===== config.mk =====
export PLATFORM = asap7
export DESIGN_NAME = instr_fetch_unit
export DESIGN_NICKNAME = d
export VERILOG_FILES = /design/src/rtl/fetch_pkg.sv /design/src/rtl/fetch_queue.sv /design/src/rtl/instr_fetch_unit.sv
export SDC_FILE = /design/constraint.sdc
export NUM_CORES = 1
export LEC_CHECK = 0
export BUFFER_PORTS_ARGS = -buffer_cell BUFx4_ASAP7_75t_R
export CORE_MARGIN = 1
export CORE_UTILIZATION = 50
export CORNER = BC
export DETAILED_ROUTE_END_ITERATION = 10
export GPL_ROUTABILITY_DRIVEN = 0
export PLACE_DENSITY_LB_ADDON = 0.05
export SYNTH_ARGS = -nofsm -noshare
export SYNTH_HDL_FRONTEND = slang
export SYNTH_SLANG_ARGS = --single-unit

===== constraint.sdc =====
# times in ps, capacitances in fF
create_clock -name clk -period 263 [get_ports clk]
set_input_delay 0 -clock clk [delete_from_list [all_inputs] [get_ports clk]]
set_output_delay 0 -clock clk [all_outputs]
set_load 2 [all_outputs]

===== src/rtl/fetch_pkg.sv =====
// Shared types for the instruction fetch unit: FSM states, queue entry layout, PC step.
// No logic of its own; imported by fetch_queue and instr_fetch_unit.
// Entry width is pc + inst, carried as one packed struct through the queue.
package fetch_pkg;

    localparam int          INST_W  = 32;
    localparam logic [31:0] PC_STEP = 32'd4;

    typedef enum logic [1:0] {
        IDLE         = 2'd0,
        WAIT         = 2'd1,
        WAIT_DISCARD = 2'd2
    } fetch_state_e;

    typedef struct packed {
        logic [31:0]       pc;
        logic [INST_W-1:0] inst;
    } fetch_entry_t;

endpackage


===== src/rtl/fetch_queue.sv =====
// Prefetch FIFO of fetch_entry_t with first-word-fall-through head and flush.
// Latency: push visible at head the next cycle; head is combinational from storage.
// Backpressure: push ignored when full without a same-cycle pop; flush beats push and pop.
module fetch_queue
    import fetch_pkg::*;
#(
    parameter int DEPTH = 4,
    parameter int CNT_W = $clog2(DEPTH) + 1
) (
    input  logic             clk,
    input  logic             reset,
    input  logic             flush_i,
    input  logic             push_i,
    input  fetch_entry_t     push_dat_i,
    input  logic             pop_i,
    output fetch_entry_t     head_o,
    output logic [CNT_W-1:0] count_o,
    output logic             empty_o,
    output logic             full_o
);

    localparam int PTR_W = $clog2(DEPTH);

    fetch_entry_t     mem_q [DEPTH];
    logic [PTR_W-1:0] rd_ptr_q;
    logic [PTR_W-1:0] wr_ptr_q;
    logic [CNT_W-1:0] cnt_q;
    logic             do_push;
    logic             do_pop;

    assign empty_o = (cnt_q == '0);
    assign full_o  = (cnt_q == CNT_W'(DEPTH));
    assign do_pop  = pop_i && !empty_o;
    // Full-with-pop may push: the slot being written is the one the head vacates.
    assign do_push = push_i && (!full_o || do_pop);

    always_ff @(posedge clk) begin
        if (reset || flush_i) begin
            rd_ptr_q <= '0;
            wr_ptr_q <= '0;
            cnt_q    <= '0;
        end else begin
            if (do_push) begin
                wr_ptr_q <= wr_ptr_q + 1'b1;
            end
            if (do_pop) begin
                rd_ptr_q <= rd_ptr_q + 1'b1;
            end
            cnt_q <= cnt_q + CNT_W'(do_push) - CNT_W'(do_pop);
        end
    end

    always_ff @(posedge clk) begin
        if (!reset && !flush_i && do_push) begin
            mem_q[wr_ptr_q] <= push_dat_i;
        end
    end

    assign head_o  = empty_o ? '0 : mem_q[rd_ptr_q];
    assign count_o = cnt_q;

endmodule


===== src/rtl/instr_fetch_unit.sv =====
// Fetch stage: one outstanding imem read at a time, responses queued with their PCs for decode.
// Latency: issue->push >= 1 cycle, 1 instr / 2 cycles sustained; optional FETCH_PERF_EN adds counters.
// Backpressure: no issue unless the queue has room after this cycle's pop; redirect flushes and restarts.
module instr_fetch_unit
    import fetch_pkg::*;
#(
    parameter int          DEPTH    = 4,
    parameter logic [31:0] RESET_PC = 32'h0000_0000
) (
    input  logic        clk,
    input  logic        reset,
    output logic        imem_req,
    output logic [31:0] imem_addr,
    input  logic        imem_ack,
    input  logic [31:0] imem_rdata,
    input  logic        halt,
    input  logic        redirect_valid,
    input  logic [31:0] redirect_target,
    output logic        inst_valid,
    input  logic        inst_ready,
    output logic [31:0] inst_data,
    output logic [31:0] inst_pc,
    output logic [31:0] perf_fetched,
    output logic [31:0] perf_discarded
);

    localparam int CNT_W = $clog2(DEPTH) + 1;

    fetch_state_e     state_q, state_d;
    logic [31:0]      fetch_pc_q, fetch_pc_d;
    logic [31:0]      addr_q, addr_d;
    logic             req_q, req_d;
    logic [31:0]      redirect_pc;
    logic [CNT_W-1:0] q_count;
    logic [CNT_W-1:0] cnt_after_pop;
    logic             q_empty;
    logic             q_full;
    logic             pop;
    logic             push;
    logic             discard;
    logic             can_issue;
    fetch_entry_t     head;
    fetch_entry_t     push_entry;
    logic             unused_bits;

    assign redirect_pc = {redirect_target[31:2], 2'b00};
    assign unused_bits = ^{redirect_target[1:0], q_full, discard};

    assign inst_valid    = !q_empty;
    assign pop           = inst_valid && inst_ready && !redirect_valid;
    assign cnt_after_pop = q_count - CNT_W'(pop);
    // Only IDLE issues, so nothing is in flight when the room check is made.
    assign can_issue     = !halt && !redirect_valid && (cnt_after_pop < CNT_W'(DEPTH));

    assign push    = (state_q == WAIT) && imem_ack && !redirect_valid;
    assign discard = imem_ack && ((state_q == WAIT_DISCARD) ||
                                  ((state_q == WAIT) && redirect_valid));

    assign push_entry.pc   = addr_q;
    assign push_entry.inst = imem_rdata;

    always_comb begin
        state_d    = state_q;
        fetch_pc_d = fetch_pc_q;
        addr_d     = addr_q;
        req_d      = req_q;
        unique case (state_q)
            IDLE: begin
                if (can_issue) begin
                    req_d   = 1'b1;
                    addr_d  = fetch_pc_q;
                    state_d = WAIT;
                end
            end
            WAIT: begin
                if (imem_ack) begin
                    req_d      = 1'b0;
                    state_d    = IDLE;
                    fetch_pc_d = fetch_pc_q + PC_STEP;
                end else if (redirect_valid) begin
                    state_d = WAIT_DISCARD;
                end
            end
            WAIT_DISCARD: begin
                if (imem_ack) begin
                    req_d   = 1'b0;
                    state_d = IDLE;
                end
            end
            default: begin
                req_d   = 1'b0;
                state_d = IDLE;
            end
        endcase
        if (redirect_valid) begin
            fetch_pc_d = redirect_pc;
        end
    end

    always_ff @(posedge clk) begin
        if (reset) begin
            state_q    <= IDLE;
            fetch_pc_q <= RESET_PC;
            addr_q     <= RESET_PC;
            req_q      <= 1'b0;
        end else begin
            state_q    <= state_d;
            fetch_pc_q <= fetch_pc_d;
            addr_q     <= addr_d;
            req_q      <= req_d;
        end
    end

    assign imem_req  = req_q;
    assign imem_addr = addr_q;

    fetch_queue #(
        .DEPTH (DEPTH),
        .CNT_W (CNT_W)
    ) u_queue (
        .clk        (clk),
        .reset      (reset),
        .flush_i    (redirect_valid),
        .push_i     (push),
        .push_dat_i (push_entry),
        .pop_i      (pop),
        .head_o     (head),
        .count_o    (q_count),
        .empty_o    (q_empty),
        .full_o     (q_full)
    );

    assign inst_data = head.inst;
    assign inst_pc   = head.pc;

`ifdef FETCH_PERF_EN
    logic [31:0] fetched_q;
    logic [31:0] discarded_q;

    always_ff @(posedge clk) begin
        if (reset) begin
            fetched_q   <= '0;
            discarded_q <= '0;
        end else begin
            if (push) begin
                fetched_q <= fetched_q + 32'd1;
            end
            if (discard) begin
                discarded_q <= discarded_q + 32'd1;
            end
        end
    end

    assign perf_fetched   = fetched_q;
    assign perf_discarded = discarded_q;
`else
    assign perf_fetched   = '0;
    assign perf_discarded = '0;
`endif

endmodule


# Word level (Yosys, flattened, before mapping)
# Memories as Yosys holds them, arrays and structs flattened. A register that Yosys moved wholly into a read port is not among the register bits.
# Cells that the tools add are included.
[word_totals] n_memories=1 input_bits=70 mem_bits_rw=256 regBits=74 rom_bits=0 latch_bits=0 output_inout_bits=162 wordCells=67
[memory_table] name="u_queue.mem_q" depth=4 width=64 rd=1 rd_clocked_by_memory_dff=1 write_ports=1 line_no="fetch_queue.sv:24" rtl="fetch_entry_t mem_q [DEPTH];"
[classes] order_cmp=1 addsub=6 mul=0 n_eq_ne=7 n_bitwise=0 reduce_logical=28 mux=16 n_shift=0 div=0
[op_table] operator="32-bit two-way mux" n=3
[op_table] operator="64-bit two-way mux" n=1
[op_table] operator="32-bit by 3-bit adder with 32-bit output (second input constant)" n=1
[op_table] operator="2-bit two-way mux" n=6
[op_table] operator="1-bit logical AND" n=10
[op_table] operator="2-bit AND reduction" n=4
[op_table] operator="2-bit case mux with 3 select lines" n=1
[op_table] operator="3-bit by 1-bit subtractor with 3-bit output" n=2
[op_table] operator="1-bit logical NOT" n=5
[op_table] operator="2-bit by 1-bit adder with 2-bit output (second input constant)" n=2
[op_table] operator="1-bit two-way mux" n=4
[op_table] operator="2-bit inequality test (second input constant)" n=2
[op_table] operator="2-bit nonzero test" n=2
[op_table] operator="2-bit OR reduction" n=2
[op_table] operator="3-bit by 1-bit adder with 3-bit output" n=1
[op_table] operator="3-bit equality test (second input constant)" n=1
[op_table] operator="3-bit logical NOT" n=1
[op_table] operator="3-bit < comparator (second input constant)" n=1
[op_table] operator="3-bit inequality test (second input constant)" n=1
[op_table] operator="3-bit AND reduction" n=1
[op_table] operator="2-bit by 1-bit equality test with 1-bit output (second input constant)" n=1
[op_table] operator="2-bit equality test (second input constant)" n=1
[op_table] operator="2-bit logical NOT" n=1
[op_table] operator="1-bit logical OR" n=2
[op_table] operator="2 further kinds" n=2

# Depth between registers and ports, before layout
# Gate-level depths: netlist of the first run.
[depth] depth_word=10 depth_mapped=8

# By module
# Synthesis of the first run repeated with hierarchy kept, for this count alone.
[unflattened] cells_unflattened=1882 area_unflattened_um2=239.928
[by_module_without_submodules] module="fetch_queue" area_each_um2=185.399 cells_per_inst=1408 instances=1
[by_module_without_submodules] module="instr_fetch_unit" area_each_um2=54.529 cells_per_inst=474 instances=1

# Worst setup path after synthesis of the first run
# OpenSTA, ideal clock, no wires.
[synth_path] path_type="register to register" start="register state_q[1]" end="register u_queue.cnt_q[2], in the netlist u_queue.count_o[2]" path_stages_with_launch=9 setup_time_ps=15.0 path_buffers=0 setup_slack_ps=30.0 required_time_ps=248.0 synth_period_minus_slack_ps=233.0 t_arrival_ps=218.0 cell_sequence="DFFHQNx1 > NAND2x1 > OR3x1 > NOR2x1 > NAND2x1 > FAx1 > XNOR2x2 > XNOR2x2 > AND2x2"
[synth_via] elab_chain_cells=6
[synth_lines] item="from (decl)" line_no="instr_fetch_unit.sv:29" rtl="fetch_state_e state_q, state_d;"
[synth_lines] item="from (signal assigned)" line_no="instr_fetch_unit.sv:107" rtl="state_q <= state_d;"
[synth_lines] item="2-bit by 1-bit equality test with 1-bit output" line_no="instr_fetch_unit.sv:55" rtl="assign push = (state_q == WAIT) && imem_ack && !redirect_valid;"
[synth_lines] item="1-bit logical AND (2 in series)" line_no="instr_fetch_unit.sv:55"
[synth_lines] item="1-bit logical AND" line_no="fetch_queue.sv:35" rtl="assign do_push = push_i && (!full_o || do_pop);"
[synth_lines] item="3-bit by 1-bit adder with 3-bit output" line_no="fetch_queue.sv:49" rtl="cnt_q <= cnt_q + CNT_W'(do_push) - CNT_W'(do_pop);"
[synth_lines] item="3-bit by 1-bit subtractor with 3-bit output" line_no="fetch_queue.sv:49"
[synth_lines] item="to (signal assigned)" line_no="fetch_queue.sv:49"
[synth_lines] item="to (decl)" line_no="fetch_queue.sv:27" rtl="logic [CNT_W-1:0] cnt_q;"
# Every way passes these cells.
# A chain may end at the register's enable or synchronous reset.

==> summary.md, run 1 <==
The run finished, with violations left. The final reports fail on setup timing. Number of warning messages in the yosys log: 1. The critical path is of the reg2out type. The sequential-to-total area share from yosys stat is 41.8%. Global routing consumed, over all layers together, 10.4% of the routing resources. After detailed routing, the number of vias per cell comes to 6.84. After detailed routing, the number of remaining DRC violations is 0. For this configuration, the core starts out at a cell density of 50.9%. Pin placement for this block handled 232 I/O pins.

In the synthesized netlist the dominant register cell turns out to be DFFHQNx1_ASAP7_75t_R. Wire segments on M3 add up to 2320 um in the final route. The power density relative to cell area is 15,900 nW/um^2.

The maximum fanout count along the critical path came out at 48. Counting the buffers created by CTS gives 39. The half-perimeter wire length after placement was 2780 um; the async set-or-reset flop fraction in the synthesized netlist was 0%. In the final routing, the length of wire on M2 measures 1910 um. The share of the clock period used by the worst path was 102%. The tree is rooted in a BUFx4_ASAP7_75t_R.

Sorting the synthesized cells by how often they occur yields NAND2x1_ASAP7_75t_R (352), DFFHQNx1_ASAP7_75t_R (320), OA21x2_ASAP7_75t_R (257). Setup repair after global routing could not meet its margin everywhere. For the required time reported for the critical path endpoint, the log shows 263 ps.

At the end of the flow the core is filled with cells to 62.6%. The maximum clock rate came out at 3750 MHz. Dividing the synthesized area by the synthesized cell count gives 0.125 um^2. For the finished layout, the period the worst path requires is 267 ps. For the worst relative slew slack, the log shows 64.5%. The number of storage elements in the synthesis netlist was 320; the chip height was 23.1 um. The tools report the worst slack at placement as 28.3 ps. In this run the critical register-to-register path is launched from fetch_pc_q[7]$_SDFFE_PP0P_.

The logs give 6.11 mV for the worst-case vdd ir drop and 438 um^2 for the core region area. The run gives 1,785 as the synthesized netlist cell count. For the overall power after layout, the log shows 4.36 mW. Cells with a size suffix above 1 make up 51.5% of the layout.

By instance count, the leading cell after synthesis is NAND2x1_ASAP7_75t_R. In this run the horizontal extent of the chip is 23.1 um. TritonCTS built the clock tree. The run gives 2 as the depth of the CTS H-tree. At the later pin of the worst-skew pair, clock insertion delay measures 73 ps.

The critical path launch point type was a register. The number of pins with negative max-slew slack in the final report was 0. The tools report the reported leakage power as 200 nW. Type of the most critical hold path: in2reg.

After clock tree synthesis, the clock-pin slew on the worst setup and hold paths is 13 ps. The run gives 535 um^2 as the die footprint. The worst setup path is captured at an output pin. The logs give 1,999 for the post-placement cell count and 32 for the number of distinct standard cells referenced by the synthesized netlist. The via total after detailed routing is 16,500.

The run gives 77 as the number of rows created at floorplan. The clock drives 320 sinks. The final setup violation count is 8.

Setup clock skew after layout: 4.75 ps. The residual antenna-violating net count after detailed routing came out at 0. The number of port buffers works out to 161.

Counting along the longest clock path gives a buffer depth of 3. Summed over its instances, the top area cell type makes up 41.8% of the synthesized netlist area. The run gives 0 as the final global-route overflow total. Max-cap violation count: 0. Once placement finished, the instance area stood at 236 um^2. At the end of the flow, the number of nets in the layout was 2,310. The mapped netlist covers 223 um^2. The critical path data arrival time was 267 ps. The first TritonRoute pass finished after 4 iterations. The maximum number of pins on one net before global-route repair was 91. The first global-routing pass estimated 7360 um of wire. Worst setup slack after layout: -3.99 ps.

For the final wirelength, the log shows 4740 um. The actual slew at the worst max-slew pin came out at 114 ps. The tools report the final cell count without fillers as 2,420.

The via count of the first global-routing pass is 15,200. Of all cell types, the one taking the most synthesized area is DFFHQNx1_ASAP7_75t_R. The number of inserted diodes was 0. The number of failing hold endpoints at the final stage was 0. The detailed router finished its first iteration with 313 violations. After detailed routing, the average wire length per cell comes to 1.96 um. The area growth from synthesis to layout is 22.9%. In this run the most critical hold path is launched from redirect_target[25]. Summed over all nets, wire length on M4 after detailed routing comes to 394 um.

After synthesis, the cell types taking the most area are DFFHQNx1_ASAP7_75t_R (42%), NAND2x1_ASAP7_75t_R (14%), OA21x2_ASAP7_75t_R (12%). The finished cells cover 274 um^2.
-- final cells by class --
| class | instances | area [um^2] |
|---|---|---|
| Tie cell | 68 | 2.97 |
| Clock buffer | 68 | 9.49 |
| Fill cell | 2307 | 164 |
| Multi-Input combinational cell | 1090 | 108 |
| Inverter | 173 | 7.57 |
| Tap cell | 154 | 4.49 |
| Timing Repair Buffer | 547 | 48.0 |
| Sequential cell | 320 | 93.4 |
-- layout by cell type (no fill, tap or decap), types with 11 or more instances in the layout --
cell and count:
NAND2x2_ASAP7_75t_R 14, BUFx6f_ASAP7_75t_R 13, OR2x2_ASAP7_75t_R 13, BUFx4_ASAP7_75t_R 164
TIELOx1_ASAP7_75t_R 68, BUFx2_ASAP7_75t_R 360, NOR2x1_ASAP7_75t_R 26, AND2x2_ASAP7_75t_R 80
OR4x1_ASAP7_75t_R 17, BUFx8_ASAP7_75t_R 37, DFFHQNx1_ASAP7_75t_R 318, BUFx3_ASAP7_75t_R 19
OA21x2_ASAP7_75t_R 257, AND3x1_ASAP7_75t_R 12, INVx1_ASAP7_75t_R 173, XNOR2x2_ASAP7_75t_R 11
OR3x1_ASAP7_75t_R 29, BUFx4f_ASAP7_75t_R 12, OA211x2_ASAP7_75t_R 163, AO21x1_ASAP7_75t_R 72
NAND2x1_ASAP7_75t_R 338
-- where the power goes --
part           leakage (nW)  switching (mW)  internal (mW)
logic                   146           0.246          0.450
clock network          7.80           0.663          0.869
registers              46.2           0.102           2.03
total                   200            1.01           3.34
-- sequential cells by signal, indices dropped and copies added, names as in the netlist, named ones only --
name              cells
u_queue.wr_ptr_q      2
u_queue.mem_q       248
imem_addr            30
fetch_pc_q           30
u_queue.rd_ptr_q      2
imem_req              1
u_queue.count_o       3
state_q               2
-- metrics by stage --
step | setup TNS, ps | hold WS [ps]
floorplan | 0 | 3.07
finish | -15.2 | 4.94
global route | -185 | 0.310
CTS | 0 | 0.0623
detailed placement | 0 | 22.3
global placement | 0 | 22.1
-- worst max-delay path, stage by stage (launching register included) --
cell and delay, ps:
DFFHQNx3_ASAP7_75t_R 66, BUFx12f_ASAP7_75t_R 22, OA211x2_ASAP7_75t_R 40, OA21x2_ASAP7_75t_R 19, BUFx4_ASAP7_75t_R 20
-- metal layers --
metal | track usage [%] | up-vias | share of wire, %
M1 | - | 6675 | -
M4 | 3.26 | 171 | 8.3
M3 | 21.7 | 716 | 49
M6 | 0 | 0 | 0
M5 | 1.94 | 0 | 2.5
M2 | 23.6 | 8987 | 40
M7 | 0 | - | 0
-- worst paths after layout --
kind | endpoint | slack (ps) | depth (start not counted)
worst max register to register | fetch_pc_q[23]$_SDFFE_PP0P_ | 20 | 6
worst min register to register | u_queue.mem_q[3][57]$_DFFE_PP_ | 45 | 2
worst min-delay path | fetch_pc_q[25]$_SDFFE_PP0P_ | 5 | 7
worst max-delay path | inst_pc[13] | -4 | 4
-- timing repair --
item | 4_1_cts | 5_1_grt
setup endpoints to repair | 54 | 52
hold buffers | 344 | 0
setup buffers | 0 | 3
endpoints found under the hold margin | 172 | 0
gates resized for setup | 9 | 28
pin swaps | 0 | 51
gates cloned | 0 | 6
-- logic make-up after synthesis --
kind of cell	count (synthesis)	synth area share, %
AO/OA/AOI/OAI	528	25.1
XOR/XNOR	16	1.15
adder cells (fa/ha/maj)	2	0.150
buffers and inverters	374	10.1
flip-flops	320	41.8
other	1	0.0196
AND/OR/NAND/NOR	544	21.6
No activity file was read; power rests on OpenSTA's default activity.
==> inputs of run 2 (changes only) <==
- PLACE_DENSITY_LB_ADDON: 0.05 -> 0.1
==> run 2 against run 1 <==
Effect of this change: the flow now finishes without violations; combinational power hardly changed; die area stayed put; clock skew is 1.0 ps higher; register-to-register slack hardly changed; non-clock buffer count is 7 higher; critical path type unchanged; critical endpoint is now inst_pc[23]; largest power group unchanged; highest routed layer unchanged.
==> summary.md, run 2 (synthesis gave the netlist of run 1 again) <==
Among all stages on the critical path, the largest delay is contributed by DFFHQNx3_ASAP7_75t_R. The maximum fanout count along the critical path was 46 (-4.2%). The logs give 535 um^2 (unchanged) for the die footprint and 2,256 (-2.2%) for the final-layout fill cell count. The critical path launch point type was a register. Setup repair after global routing left no endpoint under its margin.

The worst-case vdd ir drop was 6.49 mV (+6.2%). Actual slew at the worst max-slew pin: 121 ps (+7.32 ps). The core region area is 438 um^2 (unchanged). The residual antenna-violating net count after detailed routing is 0 (unchanged), and the reg2reg setup slack is 20 ps (about the same). The minimum period implied by the final worst setup slack was 255 ps (-12.3 ps). The clock transition at the registers of the reported paths was 12 ps (about the same); the count of clock tree sinks was 320 (unchanged).

For the final standard cell utilization of the core, the log shows 62.3% (-0.31 points). The register with the most flip-flops was u_queue.mem_q. The run gives 77 (unchanged) as the number of rows created at floorplan. TritonCTS built the clock tree. The number of port buffers was 161 (unchanged). The reported leakage power was 196 nW (-1.8%); the first-pass GRT wire length was 7470 um (+1.5%). Clock tree synthesis selected as its root buffer the cell BUFx4_ASAP7_75t_R. The share of the clock period used by the worst path works out to 96.9% (-4.7 points). The run gives 263 ps (about the same) as the required time reported for the critical path endpoint. The path with the worst hold slack has its endpoint at fetch_pc_q[25]$_SDFFE_PP0P_.

Power density relative to cell area: 16,000 nW/um^2 (+0.42%). The worst relative slew slack was 62.2% (-2.3 points). Leaving out fill and tap cells, the most frequent cells in the layout are BUFx2_ASAP7_75t_R (365), NAND2x1_ASAP7_75t_R (352), DFFHQNx1_ASAP7_75t_R (317). The worst hold path begins at redirect_target[25]. The setup clock skew after layout is 5.76 ps (+1.01 ps).

The DRC marker count from the first detailed-route iteration came out at 377 (+20%). The worst register-to-register path begins at state_q[1]$_SDFFE_PP0P_. The wire length per cell is 1.95 um (-0.39%).

The run finished with clean final reports. The number of flip-flops in the largest register is 248 (unchanged). The maximum number of pins on one net before global-route repair was 68 (-25%); the share of post-route cells with drive strength above 1 was 51.1% (-0.44 points). The tools report the detailed-router iteration count before antenna repair as 4 (unchanged). The critical path capture point type was an output pin.

The post-placement cell count was 2,006 (+0.35%); the final setup violation count was 0 (-8). The run gives 3930 MHz (+4.8%) as the maximum clock rate. The number of instances on the worst hold path was 7 (unchanged).

The mean number of vias per cell was 6.79 (-0.65%); the number of cells traversed by the worst register-to-register path was 6 (unchanged). The worst hold slack was 5.21 ps (+0.272 ps). The logs give 0 ps (+15.2 ps) for the total negative slack and 0 (unchanged) for the number of inserted diodes. For the max-cap violation count, the log shows 0 (unchanged).

The run gives 50.9% (unchanged) as the starting density of the core. The number of pins with negative max-slew slack in the final report was 0 (unchanged). The run gives 2,426 (+0.25%) as the final cell count without fillers. The min-delay analysis places its worst path in the category in2reg.

The worst setup path is of the reg2out kind. Traced cell by cell, the critical path runs through BUFx6f, BUFx10, OA211x2, OA21x2, BUFx4. The peak per-stage delay on the critical path is 51 ps (-14 ps), and the critical path data arrival time is 255 ps (-12 ps). The run gives 15,200 (+0.57%) as the via count of the first global-routing pass. The combined global-route utilization of all metal layers was 10.6% (+0.17 points); the half-perimeter wire length after placement was 2780 um (-0.27%). The number of buffers created by CTS came out at 39 (unchanged). Final global-route overflow total: 0 (unchanged).

The final wirelength came out at 4730 um (-0.15%). The die width came out at 23.1 um (unchanged). In this run the critical register-to-register path is captured at u_queue.mem_q[1][28]$_DFFE_PP_. The library cell used most frequently in the layout, excluding fill and tap cells, is BUFx2_ASAP7_75t_R. The latest clock arrival within the worst-skew pair came out at 75 ps (+2 ps). The area added between synthesis and finish came out at 22.3%. The run gives 2 (unchanged) as the depth of the CTS H-tree.

The via total after detailed routing was 16,500 (-0.40%). The logs give 232 (unchanged) for the boundary pin count and 0 (unchanged) for the number of remaining DRC errors. For the number of failing hold endpoints at the final stage, the log shows 0 (unchanged).

The chip height is 23.1 um (unchanged). The final net count is 2,317 (+0.30%). The tools report the maximum root-to-sink buffer count as 3 (unchanged).
run 2: changes by cell type in the layout (fill, tap and decap cells not counted), sizes merged:
cell,previous run,this run
BUF,615,619
INV,173,175
run 2: worst max-delay path, delay by kind of cell (launching register included):
| kind | cells | cell delay (ps) |
|---|---|---|
| AO/OA/AOI/OAI | 2 | 53 |
| buffers and inverters | 3 | 58 |
| flip-flops | 1 | 51 |
run 2: layout make-up:
| cell class | instances | area, um^2 | area share (%) |
|---|---|---|---|
| Clock buffer | 65 | 9.33 | 3.42 |
| Clock inverter | 2 | 0.146 | 0.0535 |
| Inverter | 173 | 7.57 | 2.77 |
| Multi-Input combinational cell | 1090 | 107 | 39.4 |
| Sequential cell | 320 | 93.4 | 34.2 |
| Tap cell | 154 | 4.49 | 1.65 |
| Tie cell | 68 | 2.97 | 1.09 |
| Timing Repair Buffer | 554 | 47.4 | 17.4 |
run 2: through the flow:
stage          total power, mW  instance area, um^2  setup WS, ps
5_1_grt                   4.47                  273         0.220
3_3_place_gp              2.77                  237          36.9
3_5_place_dp              2.77                  237          36.0
2_1_floorplan             2.68                  226          30.0
4_1_cts                   4.37                  272         0.799
6_report                  4.35                  273          8.27
run 2: what timing repair did:
action,CTS,global route
endpoints found under the hold margin,175,2
setup endpoints to repair,63,62
pin swaps,0,2
resized for setup,6,14
gates cloned,0,0
hold buffers,348,2
setup buffers,3,0
run 2: worst max path at each step:
stage                               start                             to  cells after the start
6_report                         register                    inst_pc[23]                      5
5_1_grt                          register                  inst_data[31]                      6
4_1_cts                          register                  inst_data[30]                      5
3_5_place_dp   fetch_pc_q[7]$_SDFFE_PP0P_    fetch_pc_q[23]$_SDFFE_PP0P_                      5
3_3_place_gp   fetch_pc_q[7]$_SDFFE_PP0P_    fetch_pc_q[23]$_SDFFE_PP0P_                      5
2_1_floorplan     state_q[1]$_SDFFE_PP0P_  u_queue.count_o[2]$_SDFF_PP0_                      8
run 2: where the power goes:
group / switching, mW / internal (mW) / total (mW) / leakage [nW]
clock network: 0.662 / 0.868 / 1.53 / 7.84
logic: 0.248 / 0.449 / 0.698 / 142
registers: 0.100 / 2.03 / 2.13 / 46.2
total: 1.01 / 3.34 / 4.35 / 196
run 2: routing by layer:
metal  vias up  track usage, %  routed length (um)
M7           -               0                   0
M6           0               0                   0
M5           0            2.09                 136
M4         175            3.16                 404
M3         752            21.5                2280
M2        8867            24.7                1910
M1        6688               -                   -
==> inputs of run 3 (changes only) <==
- ABC_AREA: not set -> 1
==> run 3 against run 2 <==
Effect of this change: synthesized cell count increased by 10%; first-iteration DRC count decreased by 41%; sequential cell count unchanged; register-to-register slack got worse by 9 ps; clock skew increased by 2.1 ps; critical endpoint is now inst_pc[26]; wire length increased by 6.0%; the run now ends with setup timing unresolved; critical path depth unchanged; final cell count increased by 3.8%; global-route usage about the same; sequential power decreased by 4%; die area increased by 7.2%.
==> summary.md, run 3 <==
The flow ran to the end, but the final reports show violations. The checks that failed: setup timing. The most frequent standard cell in the layout excluding fill and tap cells was AO21x1_ASAP7_75t_R.

The critical path launch point type is a register. The critical path data arrival time is 269 ps (+14 ps), and the async set-or-reset flop fraction in the synthesized netlist is 0% (unchanged). In the layout the commonest cells are AO21x1_ASAP7_75t_R (352), BUFx2_ASAP7_75t_R (326), DFFHQNx1_ASAP7_75t_R (318).

Fraction of synthesized cell area taken by the top area cell type: 38.8% (-3.0 points). The logs give 1980 um (+3.5%) for the M2 wire length and 17,000 (+3.0%) for the via total after detailed routing. The chip height came out at 23.9 um (+3.5%).

The switching portion of total power works out to 25.5% (+2.3 points). TritonCTS built the clock tree. Category of cells accounting for the largest share of critical-path delay: buffers and inverters. The post-placement cell count is 2,167 (+8.0%), and the number of flip-flops in the largest register is 248 (unchanged). The wire length per cell came out at 1.99 um (+2.2%). Final global-route overflow total: 0 (unchanged). The actual slew at the worst max-slew pin is 124 ps (+3.05 ps), and the latest clock arrival within the worst-skew pair is 69 ps (-5 ps).

The peak per-stage delay on the critical path was 54 ps (+3 ps). The net load switching power was 1.00 mW (-0.81%); the total internal power was 2.93 mW (-12%). For the worst setup slack after layout, the log shows -6.16 ps (-14.4 ps).

Synthesized netlist cell count: 1,970 (+10%). The run gives 52.1% (+3.3 points) as the sequential share of power. For the required time reported for the critical path endpoint, the log shows 263 ps (about the same). The residual antenna-violating net count after detailed routing came out at 0 (unchanged). The half-perimeter wire length after placement was 3220 um (+16%); the number of warning messages in the yosys log was 1 (unchanged). The tools report the part of the power in combinational logic as 15.0% (-1.0 points).

The run gives 241 um^2 (+7.9%) as the cell area after synthesis. Setup repair after global routing could not meet its margin everywhere. u_queue.mem_q holds more flip-flops than any other register.

The boundary pin count is 232 (unchanged). The power density relative to cell area works out to 14,200 nW/um^2 (-11%). The run gives 18 (-54%) as the number of buffers created by CTS. Depth of the CTS H-tree: 1 (-1). The tools report the detailed-router iteration count before antenna repair as 3 (-1). The critical path goes through BUFx4, AO21x1, AO21x1, AOI21x1, BUFx4. The proportion of power drawn by the clock network was 32.9% (-2.2 points); the sequential-to-total area share from yosys stat was 38.8% (-3.0 points).

The maximum clock rate is 3720 MHz (-5.4%), and the starting density of the core is 50.9% (about the same). For the number of remaining DRC errors, the log shows 0 (unchanged). The most used flip-flop cell after synthesis is DFFHQNx1_ASAP7_75t_R.

The tools report the number of failing hold endpoints at the final stage as 0 (unchanged). The share of post-route cells with drive strength above 1 was 26.8% (-24 points). After synthesis, the cell types taking the most area are DFFHQNx1_ASAP7_75t_R (39%), AO21x1_ASAP7_75t_R (13%), OAI21x1_ASAP7_75t_R (13%).

The M3 wirelength from detailed routing is 2460 um (+7.5%). The worst-case vdd ir drop is 9.99 mV (+54%), and the number of pins with negative max-slew slack in the final report is 0 (unchanged). The setup clock skew after layout is 7.85 ps (+2.09 ps), and the number of storage elements in the synthesis netlist is 320 (unchanged).

The tools report the critical path capture point type as an output pin. The logs give 5020 um (+6.0%) for the final wirelength and 222 (-41%) for the DRC marker count from the first detailed-route iteration. For the max-cap violation count, the log shows 0 (unchanged). The logs give 10.6% (about the same) for the combined global-route utilization of all metal layers and 80 (+3.9%) for the number of rows created at floorplan.

The worst hold path belongs to the class in2reg. The slowest cell on the critical path was DFFHQNx2_ASAP7_75t_R. Counting instances in the post-synthesis netlist gives the leading cell types as AO21x1_ASAP7_75t_R (352), DFFHQNx1_ASAP7_75t_R (320), INVx1_ASAP7_75t_R (296).

The maximum number of pins on one net before global-route repair was 64 (-5.9%). Final-layout fill cell count: 2,674 (+19%). The sum of buffers and inverters on the critical path came out at 2 (-1). The minimum period implied by the final worst setup slack works out to 269 ps (+14.4 ps). The mean number of vias per cell was 6.75 (-0.68%). The number of distinct standard cells referenced by the synthesized netlist is 34 (+6.3%). The tools report the worst relative slew slack as 61.3% (-0.95 points). Compared with the post-synthesis result, the final layout area differs by 15.3%. The path type of the worst setup path is reg2out. Cell with the most instances after synthesis: AO21x1_ASAP7_75t_R. The logs give 0 (unchanged) for the number of inserted diodes and 573 um^2 (+7.2%) for the die footprint.

The share of the clock period used by the worst path came out at 102% (+5.5 points). The die width was 23.9 um (+3.5%); the core region area was 472 um^2 (+7.9%). The final net count is 2,419 (+4.4%). The logs give 429 um (+6.2%) for the M4 routed wirelength and 175 nW (-11%) for the reported leakage power.

DFFHQNx1_ASAP7_75t_R takes more of the synthesized area than any other cell. The maximum fanout count along the critical path was 44 (-4.3%). The buffer type at the clock tree root was BUFx8_ASAP7_75t_R. For the maximum root-to-sink buffer count, the log shows 3 (unchanged). The worst slack at placement is 24.0 ps (-12.1 ps), and the count of clock tree sinks is 320 (unchanged).

The worst hold slack came out at 1.35 ps (-3.86 ps). Average footprint of a synthesized cell: 0.122 um^2 (-2.3%). Clock transition at the registers of the reported paths: 17 ps (+6 ps). The final setup violation count was 11 (+11). For the first-pass GRT wire length, the log shows 8010 um (+7.1%). Number of port buffers: 161 (unchanged). The via count of the first global-routing pass was 16,200 (+6.6%).

For the final cell count without fillers, the log shows 2,517 (+3.8%).
[run 3: area by class of cell]
| type | instances | area [um^2] | area share (%) |
|---|---|---|---|
| Multi-Input combinational cell | 1116 | 112 | 40.3 |
| Sequential cell | 320 | 93.3 | 33.6 |
| Timing Repair Buffer | 524 | 45.0 | 16.2 |
| Inverter | 300 | 13.3 | 4.79 |
| Clock buffer | 27 | 6.33 | 2.28 |
| Tap cell | 160 | 4.67 | 1.68 |
| Tie cell | 68 | 2.97 | 1.07 |
| Clock inverter | 2 | 0.146 | 0.0525 |
[run 3: metal layers]
metal,vias to the layer above,track usage (%),part of all wire (%)
M6,0,0,0
M1,6929,-,-
M7,-,0,0
M4,153,2.48,8.5
M3,792,22.1,49
M2,9110,24.9,39
M5,0,1.77,3.1
[run 3: per-stage QoR]
step                util [%]  setup TNS, ps  total power, mW  cell area, um^2
floorplan                  -              0             2.54              244
global placement        52.3              0             2.60              247
detailed placement      52.3              0             2.60              247
CTS                     58.5              0             3.95              276
global route            58.7           -128             4.03              277
finish                  58.7          -48.2             3.93              277
[run 3: power by group through the flow]
| stage | clock network [mW] | registers, mW | logic (mW) |
|---|---|---|---|
| finish | 1.29 | 2.05 | 0.589 |
| global route | 1.36 | 2.06 | 0.619 |
| CTS | 1.31 | 2.05 | 0.585 |
| detailed placement | 0 | 2.11 | 0.485 |
| global placement | 0 | 2.11 | 0.483 |
| floorplan | 0 | 2.07 | 0.462 |
[run 3: kinds of logic (layout without fill, tap and decap cells)]
logic type | after synthesis | after routing | share of synthesized area, %
AO/OA/AOI/OAI | 782 | 782 | 33.7
buffers and inverters | 533 | 853 | 14.8
AND/OR/NAND/NOR | 326 | 326 | 12.2
flip-flops | 320 | 320 | 38.8
XOR/XNOR | 7 | 7 | 0.467
adder cells (fa/ha/maj) | 1 | 1 | 0.0848
other | 1 | 68 | 0.0182
[run 3: final timing paths]
check / from / end / slack (ps) / cells past startpoint
worst max register to register: state_q[0]$_SDFFE_PP0P_ / u_queue.mem_q[2][19]$_DFFE_PP_ / 12 / 8
worst max-delay path: register / inst_pc[26] / -6 / 5
worst min register to register: fetch_pc_q[31]$_SDFFE_PP0P_ / imem_addr[31]$_SDFFE_PP0P_ / 31 / 1
worst min-delay path: imem_rdata[14] / u_queue.mem_q[0][14]$_DFFE_PP_ / 1 / 7
[run 3: tightest hold or removal path, delay by kind of cell]
family | cells | cell delay [ps]
buffers and inverters | 6 | 75
AO/OA/AOI/OAI | 1 | 7
[run 3: repair_timing]
item	CTS	global route
pin swaps	0	13
resized for setup	5	16
setup buffers	0	2
endpoints found under the hold margin	170	7
gates cloned	0	0
hold buffers	313	7
endpoints found under the setup margin	28	56
